<file path="config.mk">
export PLATFORM = asap7
export DESIGN_NAME = aes256_decrypt_core_flat
export DESIGN_NICKNAME = d
export VERILOG_FILES = /design/src/rtl/aes_pkg.sv /design/src/rtl/aes256_decrypt_core_if.sv /design/src/rtl/inv_sbox.sv /design/src/rtl/aes256_decrypt_core.sv /design/src/flat_wrapper.sv
export SDC_FILE = /design/constraint.sdc
export NUM_CORES = 2
export LEC_CHECK = 0
export ABC_AREA = 0
export BUFFER_PORTS_ARGS = -buffer_cell BUFx2_ASAP7_75t_R
export CAP_MARGIN = 15
export CORE_MARGIN = 1
export CORE_UTILIZATION = 30
export CORNER = TC
export DETAILED_ROUTE_END_ITERATION = 16
export GPL_TIMING_DRIVEN = 0
export MAX_ROUTING_LAYER = M5
export PLACE_DENSITY_LB_ADDON = 0.05
export SYNTH_ARGS = -nofsm -noshare
export SYNTH_HDL_FRONTEND = slang
export SYNTH_SLANG_ARGS = --single-unit
</file>
<file path="constraint.sdc">
# times in ps, capacitances in fF
create_clock -name clk -period 960 [get_ports clk]
set_input_delay 96 -clock clk [delete_from_list [all_inputs] [get_ports clk]]
set_output_delay 96 -clock clk [all_outputs]
set_load 0.5 [all_outputs]
</file>
<file path="src/rtl/aes_pkg.sv">
// rtl/aes_pkg.sv - shared AES constants, FSM encoding and inverse round helpers
package aes_pkg;

    localparam int NR_AES256 = 14;
    localparam int BLOCK_W   = 128;
    localparam int KEY_W     = 256;

    localparam logic [1:0] ST_IDLE  = 2'd0;
    localparam logic [1:0] ST_ROUND = 2'd1;
    localparam logic [1:0] ST_FINAL = 2'd2;
    localparam logic [1:0] ST_HOLD  = 2'd3;

    typedef enum logic [1:0] {
        IDLE  = ST_IDLE,
        ROUND = ST_ROUND,
        FINAL = ST_FINAL,
        HOLD  = ST_HOLD
    } fsm_state_t;

    function automatic logic [7:0] xtime(input logic [7:0] b);
        return {b[6:0], 1'b0} ^ (b[7] ? 8'h1b : 8'h00);
    endfunction

    // Byte (r,c) lives at bits [127-8*(4c+r) -: 8]; row r rotates right by r.
    function automatic logic [BLOCK_W-1:0] inv_shift_rows(input logic [BLOCK_W-1:0] s);
        logic [BLOCK_W-1:0] o;
        o = '0;
        for (int c = 0; c < 4; c++) begin
            for (int r = 0; r < 4; r++) begin
                o[127 - 8*(4*c + r) -: 8] = s[127 - 8*(4*((c - r + 4) % 4) + r) -: 8];
            end
        end
        return o;
    endfunction

    function automatic logic [31:0] inv_mix_column(input logic [31:0] col);
        logic [7:0] a  [4];
        logic [7:0] x2 [4];
        logic [7:0] x4 [4];
        logic [7:0] x8 [4];
        logic [7:0] m9 [4];
        logic [7:0] mb [4];
        logic [7:0] md [4];
        logic [7:0] me [4];
        for (int i = 0; i < 4; i++) begin
            a[i]  = col[31 - 8*i -: 8];
            x2[i] = xtime(a[i]);
            x4[i] = xtime(x2[i]);
            x8[i] = xtime(x4[i]);
            m9[i] = x8[i] ^ a[i];
            mb[i] = x8[i] ^ x2[i] ^ a[i];
            md[i] = x8[i] ^ x4[i] ^ a[i];
            me[i] = x8[i] ^ x4[i] ^ x2[i];
        end
        return {me[0] ^ mb[1] ^ md[2] ^ m9[3],
                m9[0] ^ me[1] ^ mb[2] ^ md[3],
                md[0] ^ m9[1] ^ me[2] ^ mb[3],
                mb[0] ^ md[1] ^ m9[2] ^ me[3]};
    endfunction

    function automatic logic [BLOCK_W-1:0] inv_mix_columns(input logic [BLOCK_W-1:0] s);
        logic [BLOCK_W-1:0] o;
        o = '0;
        for (int c = 0; c < 4; c++) begin
            o[127 - 32*c -: 32] = inv_mix_column(s[127 - 32*c -: 32]);
        end
        return o;
    endfunction

endpackage

</file>
<file path="src/rtl/aes256_decrypt_core_if.sv">
// rtl/aes256_decrypt_core_if.sv - request, key-store and result signals of the decrypt core
interface aes256_decrypt_core_if #(
    parameter int RKW = 4
);
    import aes_pkg::*;

    logic               start;
    logic [BLOCK_W-1:0] ciphertext;
    logic               key_ready;
    logic [RKW-1:0]     rk_idx;
    logic [BLOCK_W-1:0] rk_data;
    logic               busy;
    logic               out_valid;
    logic               out_ready;
    logic [BLOCK_W-1:0] plaintext;
    logic               key_err;

    modport master (
        output start, ciphertext, key_ready, rk_data, out_ready,
        input  rk_idx, busy, out_valid, plaintext, key_err
    );

    modport slave (
        input  start, ciphertext, key_ready, rk_data, out_ready,
        output rk_idx, busy, out_valid, plaintext, key_err
    );

endinterface

</file>
<file path="src/rtl/inv_sbox.sv">
// rtl/inv_sbox.sv - AES inverse S-box, combinational 256-entry ROM
module inv_sbox (
    input  logic [7:0] in_byte,
    output logic [7:0] out_byte
);

    localparam logic [7:0] INV_SBOX [256] = '{
        8'h52, 8'h09, 8'h6a, 8'hd5, 8'h30, 8'h36, 8'ha5, 8'h38, 8'hbf, 8'h40, 8'ha3, 8'h9e, 8'h81, 8'hf3, 8'hd7, 8'hfb,
        8'h7c, 8'he3, 8'h39, 8'h82, 8'h9b, 8'h2f, 8'hff, 8'h87, 8'h34, 8'h8e, 8'h43, 8'h44, 8'hc4, 8'hde, 8'he9, 8'hcb,
        8'h54, 8'h7b, 8'h94, 8'h32, 8'ha6, 8'hc2, 8'h23, 8'h3d, 8'hee, 8'h4c, 8'h95, 8'h0b, 8'h42, 8'hfa, 8'hc3, 8'h4e,
        8'h08, 8'h2e, 8'ha1, 8'h66, 8'h28, 8'hd9, 8'h24, 8'hb2, 8'h76, 8'h5b, 8'ha2, 8'h49, 8'h6d, 8'h8b, 8'hd1, 8'h25,
        8'h72, 8'hf8, 8'hf6, 8'h64, 8'h86, 8'h68, 8'h98, 8'h16, 8'hd4, 8'ha4, 8'h5c, 8'hcc, 8'h5d, 8'h65, 8'hb6, 8'h92,
        8'h6c, 8'h70, 8'h48, 8'h50, 8'hfd, 8'hed, 8'hb9, 8'hda, 8'h5e, 8'h15, 8'h46, 8'h57, 8'ha7, 8'h8d, 8'h9d, 8'h84,
        8'h90, 8'hd8, 8'hab, 8'h00, 8'h8c, 8'hbc, 8'hd3, 8'h0a, 8'hf7, 8'he4, 8'h58, 8'h05, 8'hb8, 8'hb3, 8'h45, 8'h06,
        8'hd0, 8'h2c, 8'h1e, 8'h8f, 8'hca, 8'h3f, 8'h0f, 8'h02, 8'hc1, 8'haf, 8'hbd, 8'h03, 8'h01, 8'h13, 8'h8a, 8'h6b,
        8'h3a, 8'h91, 8'h11, 8'h41, 8'h4f, 8'h67, 8'hdc, 8'hea, 8'h97, 8'hf2, 8'hcf, 8'hce, 8'hf0, 8'hb4, 8'he6, 8'h73,
        8'h96, 8'hac, 8'h74, 8'h22, 8'he7, 8'had, 8'h35, 8'h85, 8'he2, 8'hf9, 8'h37, 8'he8, 8'h1c, 8'h75, 8'hdf, 8'h6e,
        8'h47, 8'hf1, 8'h1a, 8'h71, 8'h1d, 8'h29, 8'hc5, 8'h89, 8'h6f, 8'hb7, 8'h62, 8'h0e, 8'haa, 8'h18, 8'hbe, 8'h1b,
        8'hfc, 8'h56, 8'h3e, 8'h4b, 8'hc6, 8'hd2, 8'h79, 8'h20, 8'h9a, 8'hdb, 8'hc0, 8'hfe, 8'h78, 8'hcd, 8'h5a, 8'hf4,
        8'h1f, 8'hdd, 8'ha8, 8'h33, 8'h88, 8'h07, 8'hc7, 8'h31, 8'hb1, 8'h12, 8'h10, 8'h59, 8'h27, 8'h80, 8'hec, 8'h5f,
        8'h60, 8'h51, 8'h7f, 8'ha9, 8'h19, 8'hb5, 8'h4a, 8'h0d, 8'h2d, 8'he5, 8'h7a, 8'h9f, 8'h93, 8'hc9, 8'h9c, 8'hef,
        8'ha0, 8'he0, 8'h3b, 8'h4d, 8'hae, 8'h2a, 8'hf5, 8'hb0, 8'hc8, 8'heb, 8'hbb, 8'h3c, 8'h83, 8'h53, 8'h99, 8'h61,
        8'h17, 8'h2b, 8'h04, 8'h7e, 8'hba, 8'h77, 8'hd6, 8'h26, 8'he1, 8'h69, 8'h14, 8'h63, 8'h55, 8'h21, 8'h0c, 8'h7d
    };

    assign out_byte = INV_SBOX[in_byte];

endmodule

</file>
<file path="src/rtl/aes256_decrypt_core.sv">
// rtl/aes256_decrypt_core.sv - iterative AES-256 inverse cipher, one round per clock
module aes256_decrypt_core
    import aes_pkg::*;
#(
    parameter int NR  = NR_AES256,
    parameter int RKW = 4
) (
    input  logic                clk,
    input  logic                rst,
    aes256_decrypt_core_if.slave bus
);

    fsm_state_t         state;
    logic [RKW-1:0]     cnt;
    logic [BLOCK_W-1:0] state_reg;
    logic [BLOCK_W-1:0] plaintext_q;
    logic               out_valid_q;
    logic               busy_q;
    logic               key_err_q;

    logic [BLOCK_W-1:0] sr;
    logic [BLOCK_W-1:0] sb;
    logic [BLOCK_W-1:0] final_out;
    logic [BLOCK_W-1:0] round_out;

    assign sr = inv_shift_rows(state_reg);

    for (genvar i = 0; i < 16; i++) begin : g_sbox
        inv_sbox u_inv_sbox (
            .in_byte (sr[8*i +: 8]),
            .out_byte(sb[8*i +: 8])
        );
    end

    assign final_out = sb ^ bus.rk_data;
    assign round_out = inv_mix_columns(final_out);

    // Key-store address depends only on FSM state and round counter.
    always_comb begin
        bus.rk_idx = RKW'(NR);
        case (state)
            ROUND:   bus.rk_idx = cnt;
            FINAL:   bus.rk_idx = '0;
            default: bus.rk_idx = RKW'(NR);
        endcase
    end

    assign bus.busy      = busy_q;
    assign bus.out_valid = out_valid_q;
    assign bus.plaintext = plaintext_q;
    assign bus.key_err   = key_err_q;

    always_ff @(posedge clk or posedge rst) begin
        if (rst) begin
            state       <= IDLE;
            cnt         <= '0;
            state_reg   <= '0;
            plaintext_q <= '0;
            out_valid_q <= 1'b0;
            busy_q      <= 1'b0;
            key_err_q   <= 1'b0;
        end else begin
            key_err_q <= 1'b0;
            case (state)
                IDLE: begin
                    if (bus.start && bus.key_ready) begin
                        state_reg <= bus.ciphertext ^ bus.rk_data;
                        cnt       <= RKW'(NR - 1);
                        busy_q    <= 1'b1;
                        state     <= ROUND;
                    end
                end
                ROUND: begin
                    if (!bus.key_ready) begin
                        busy_q    <= 1'b0;
                        key_err_q <= 1'b1;
                        state     <= IDLE;
                    end else begin
                        state_reg <= round_out;
                        if (cnt == RKW'(1)) begin
                            state <= FINAL;
                        end else begin
                            cnt <= cnt - RKW'(1);
                        end
                    end
                end
                FINAL: begin
                    if (!bus.key_ready) begin
                        busy_q    <= 1'b0;
                        key_err_q <= 1'b1;
                        state     <= IDLE;
                    end else begin
                        plaintext_q <= final_out;
                        out_valid_q <= 1'b1;
                        state       <= HOLD;
                    end
                end
                HOLD: begin
                    // Result is complete here, so key_ready is no longer watched.
                    if (out_valid_q && bus.out_ready) begin
                        out_valid_q <= 1'b0;
                        busy_q      <= 1'b0;
                        state       <= IDLE;
                    end
                end
                default: state <= IDLE;
            endcase
        end
    end

endmodule

</file>
<file path="src/flat_wrapper.sv">
// flat-port wrapper written by rule: the top's interface ports become plain ports
module aes256_decrypt_core_flat import aes_pkg::*;
#(
    parameter int NR  = NR_AES256,
    parameter int RKW = 4
)
  (clk, rst, bus_start, bus_ciphertext, bus_key_ready, bus_rk_data, bus_out_ready, bus_rk_idx, bus_busy, bus_out_valid, bus_plaintext, bus_key_err);
  aes256_decrypt_core_if #(.RKW(RKW)) bus_i ();
  input  logic clk;
  input  logic rst;
  input wire logic [$bits(bus_i.start)-1:0] bus_start;
  input wire logic [$bits(bus_i.ciphertext)-1:0] bus_ciphertext;
  input wire logic [$bits(bus_i.key_ready)-1:0] bus_key_ready;
  input wire logic [$bits(bus_i.rk_data)-1:0] bus_rk_data;
  input wire logic [$bits(bus_i.out_ready)-1:0] bus_out_ready;
  output wire logic [$bits(bus_i.rk_idx)-1:0] bus_rk_idx;
  output wire logic [$bits(bus_i.busy)-1:0] bus_busy;
  output wire logic [$bits(bus_i.out_valid)-1:0] bus_out_valid;
  output wire logic [$bits(bus_i.plaintext)-1:0] bus_plaintext;
  output wire logic [$bits(bus_i.key_err)-1:0] bus_key_err;
  assign bus_i.start = bus_start;
  assign bus_i.ciphertext = bus_ciphertext;
  assign bus_i.key_ready = bus_key_ready;
  assign bus_i.rk_data = bus_rk_data;
  assign bus_i.out_ready = bus_out_ready;
  assign bus_rk_idx = bus_i.rk_idx;
  assign bus_busy = bus_i.busy;
  assign bus_out_valid = bus_i.out_valid;
  assign bus_plaintext = bus_i.plaintext;
  assign bus_key_err = bus_i.key_err;
  aes256_decrypt_core #(.NR(NR), .RKW(RKW)) u_core (.clk(clk), .rst(rst), .bus(bus_i));
endmodule
</file>
==> insert_results.sql <==
INSERT INTO impl_metrics (metric_group, metric, value, unit) VALUES
('cts', 'clock-root-buffer', 'BUFx16f', ''),
('floorplan', 'design.die.area', '4500', 'um^2'),
('worst_setup_path', 'timing.critical_path.from_type', 'register', ''),
('route', 'via_count', '139753', ''),
('placement', 'total_instance_count_after_detailed_placement', '12756', ''),
('yosys', 'post_synth_instance_area', '1271', 'um^2'),
('cts', 'cts.reportedPaths.clkPinSlew', '16', 'ps'),
('timing', 'achievable-frequency', '1336', 'MHz'),
('yosys', 'synth_cell_types', '54', ''),
('route', 'routed_wl', '71.85', 'mm'),
('worst_setup_path', 'r2r_cells', '15', ''),
('route', 'wl_m4', '10.83', 'mm'),
('finish', 'areaGrowthSynthToFinish', '6.021', '%'),
('route', 'routedWlPerCell', '5.614', 'um'),
('yosys', 'synth.ff_latch_count', '265', ''),
('finish', 'largest_register_ffs', '130', ''),
('floorplan', 'dieWidth', '67.08', 'um'),
('floorplan', 'chipHeight', '67.08', 'um'),
('timing', 'timing_max_transition_violations_final', '0', ''),
('timing', 'grt_setup_unrepaired', 'false', ''),
('yosys', 'synth.area.top_cells', 'AO21x1 (12%), XNOR2x2 (9.3%), DFFASRHQNx1 (7.9%)', ''),
('floorplan', 'floorplan.io_pins', '396', ''),
('finish', 'final_net_count', '12321', ''),
('yosys', 'netlist.top_cell.by_area', 'AO21x1', ''),
('timing', 'fin_crit_sh', '77.95', '%'),
('yosys', 'synth_seq_area_share', '7.905', '%'),
('cts', 'post_cts.repair.setup_buffers', '0', ''),
('route', 'drt_iter0_drc', '4401', ''),
('grt', 'grt_start_max_net_pins', '48', ''),
('timing', 'finalSetupViolCount', '0', ''),
('yosys', 'yosysWarnings', '1', ''),
('timing', 'slew-limit-headroom', '54.43', '%'),
('timing', 'tns', '0', 'ps'),
('run', 'max_cap_viol_count', '0', ''),
('hold_path', 'min-delay-path-class', 'input port to asynchronous set/reset pin', ''),
('yosys', 'ys_dominant_reg_cell', 'DFFASRHQNx1', ''),
('worst_setup_path', 'worst_ep_arrival_time', '812', 'ps'),
('timing', 'holdWs', '37.94', 'ps'),
('yosys', 'syn_inst', '11372', ''),
('placement', 'dp_hpwl', '54.44', 'mm'),
('worst_setup_path', 'crit-reg2reg-capture', 'u_core.state_reg[77]', ''),
('placement', 'buffer_ports.inserted', '392', ''),
('grt', 'grt_use_total', '23.31', '%'),
('route', 'vias_per_cell', '10.92', ''),
('timing', 'tightest_slew', '145.8', 'ps'),
('timing', 'period_minus_slack', '748.4', 'ps'),
('route', 'wl_m3', '33.49', 'mm'),
('finish', 'antenna_cells', '0', ''),
('timing', 'final_hold_viol_count', '0', ''),
('worst_setup_path', 'cp_max_fo', '10', ''),
('worst_setup_path', 'crit_type', 'register to register', ''),
('cts', 'worst_skew_pair.late_latency', '99', 'ps'),
('finish', 'utilization', '31.98', '%'),
('finish', 'instances_no_fill', '12797', ''),
('yosys', 'synth.top_cell.area_share', '12.30', '%'),
('worst_setup_path', 'timing.critical_path.required', '1024', 'ps'),
('cts', 'cts_num_sinks', '265', ''),
('worst_setup_path', 'reg2reg_slack', '212', 'ps'),
('cts', 'cts_inserted_buffers', '23', ''),
('yosys', 'syn_avg_cell_area', '0.1117', 'um^2'),
('route', 'post-route-drc-count', '0', ''),
('route', 'highest-signal-layer', 'M5', ''),
('route', 'detail_route.wirelength.m2', '24.84', 'mm'),
('finish', 'fill_cells', '21015', ''),
('worst_setup_path', 'end_kind', 'register', ''),
('cts', 'cts-root-to-sink-buffers', '3', ''),
('floorplan', 'rows', '240', ''),
('floorplan', 'initial_utilization', '30.16', '%'),
('route', 'ant_nets', '0', ''),
('placement', 'place_congestion', '0.8120', ''),
('outcome', 'status', 'finished, final reports clean', ''),
('route', 'detail_route.first_pass.iterations', '6', ''),
('floorplan', 'fp.coreArea', '4213', 'um^2'),
('cts', 'cts-htree-levels', '1', ''),
('worst_setup_path', 'worstReg2RegStart', 'u_core.state_reg[34]', ''),
('timing', 'clock-skew-final', '16.30', 'ps'),
('cts', 'cts_tree', 'built', ''),
('finish', 'layout-drive-gt1-share', '44.09', '%'),
('worst_setup_path', 'crit_path_start', 'u_core.state_reg[34]', ''),
('yosys', 'async_flop_share', '100.0', '%'),
('grt', 'grt_pass1_wl', '93.40', 'mm'),
('grt', 'grt_pass1_vias', '110217', ''),
('grt', 'overflow_left_after_global_routing', '0', '');
[through the flow]
step | setup WS [ps] | instance area [um^2]
2_1_floorplan | 132.1 | 1282
3_3_place_gp | -288.4 | 1332
3_5_place_dp | 227.2 | 1335
4_1_cts | 224.3 | 1347
5_1_grt | 203.3 | 1347
6_report | 211.6 | 1347
[placed cells by master (no fill, tap or decap), types with 27 or more instances in the layout]
cell type and count:
AO222x2 56, BUFx4f 27, AO32x1 269, AOI221x1 77, OAI21x1 336, OA31x2 40
AOI211x1 68, OA211x2 474, XNOR2x2 736, NOR2x1 339, TIEHIx1 265, AOI22x1 76
DFFASRHQNx1 265, AO22x1 122, INVx2 38, AND4x1 101, XOR2x2 321, OA21x2 887
OA222x2 37, XNOR2x1 140, INVx1 286, BUFx3 242, NAND2x1 743, OR3x1 502
AO21x1 1787, BUFx6f 41, AOI21x1 241, AND3x1 461, OA22x2 41, OAI22x1 57
BUFx2 1454, AND2x2 616, OR4x1 131, OR2x2 158, AO221x1 417
[metal layers]
layer | up-vias | track usage, %
M4 | 2113 | 6.831
M5 | 0 | 3.489
M6 | 0 | -
M7 | - | -
M3 | 16700 | 36.27
M2 | 78204 | 40.61
M1 | 42736 | -
[area by class of cell]
type	instances	area, um^2	area share, %
Clock buffer	29	10.77	0.7997
Tap cell	722	21.05	1.563
Timing Repair Buffer	399	31.27	2.321
Clock inverter	11	1.823	0.1353
Tie cell	265	11.59	0.8603
Inverter	329	15.10	1.121
Sequential cell	265	100.5	7.456
Buffer	1370	107.6	7.984
Multi-Input combinational cell	9407	1048	77.76
[worst max-delay path, stage by stage (launching register included)]
cell and delay [ps]:
DFFASRHQNx1 72, BUFx3 39, BUFx3 42, BUFx3 39
BUFx2 43, BUFx2 54, AO222x2 56, OA221x2 38
XOR2x2 58, XNOR2x1 40, XOR2x2 51, XOR2x2 31
XNOR2x1 24, XNOR2x1 33, XOR2x1 39, AOI221x1 28
[cells by family (layout without fill, tap and decap cells)]
logic type	count (synthesis)	in the layout	share of synthesized area, %
xor+xnor	1204	1204	15.36
compound gates	5044	5044	44.64
buf+inv	1699	2138	9.650
flops	265	265	7.905
fa+ha+maj	22	22	0.2272
simple gates	3137	3137	22.21
other cells	1	265	0.003442
[worst max-delay path by stage]
stage	endpoint	slack [ps]	cells after the start
2_1_floorplan	u_core.bus.busy	132	1
3_3_place_gp	u_core.bus.plaintext[60]	-288	2
3_5_place_dp	u_core.state_reg[77]	227	15
4_1_cts	u_core.state_reg[77]	224	15
5_1_grt	u_core.state_reg[77]	203	15
6_report	u_core.state_reg[77]	212	15
[Yosys cell counts (all sizes together), types with 124 or more instances]
cell type	instances
AND2	626
OA211	474
OAI21	336
AO21	1788
NAND2	749
NOR2	346
AO221	417
OR2	158
DFFASRHQN	265
OR3	502
XOR2	328
BUF	1370
INV	329
XNOR2	876
AO32	269
AO22	124
AND3	461
OA21	887
AOI21	241
OR4	132
[timing repair]
action,4_1_cts,5_1_grt
endpoints found under the hold margin,2,0
gates resized for setup,0,0
hold buffers,1,0
Power is left out: the tool's default activity adds up to more than one toggle a clock period on the data nets, which glitch-free logic cannot reach.
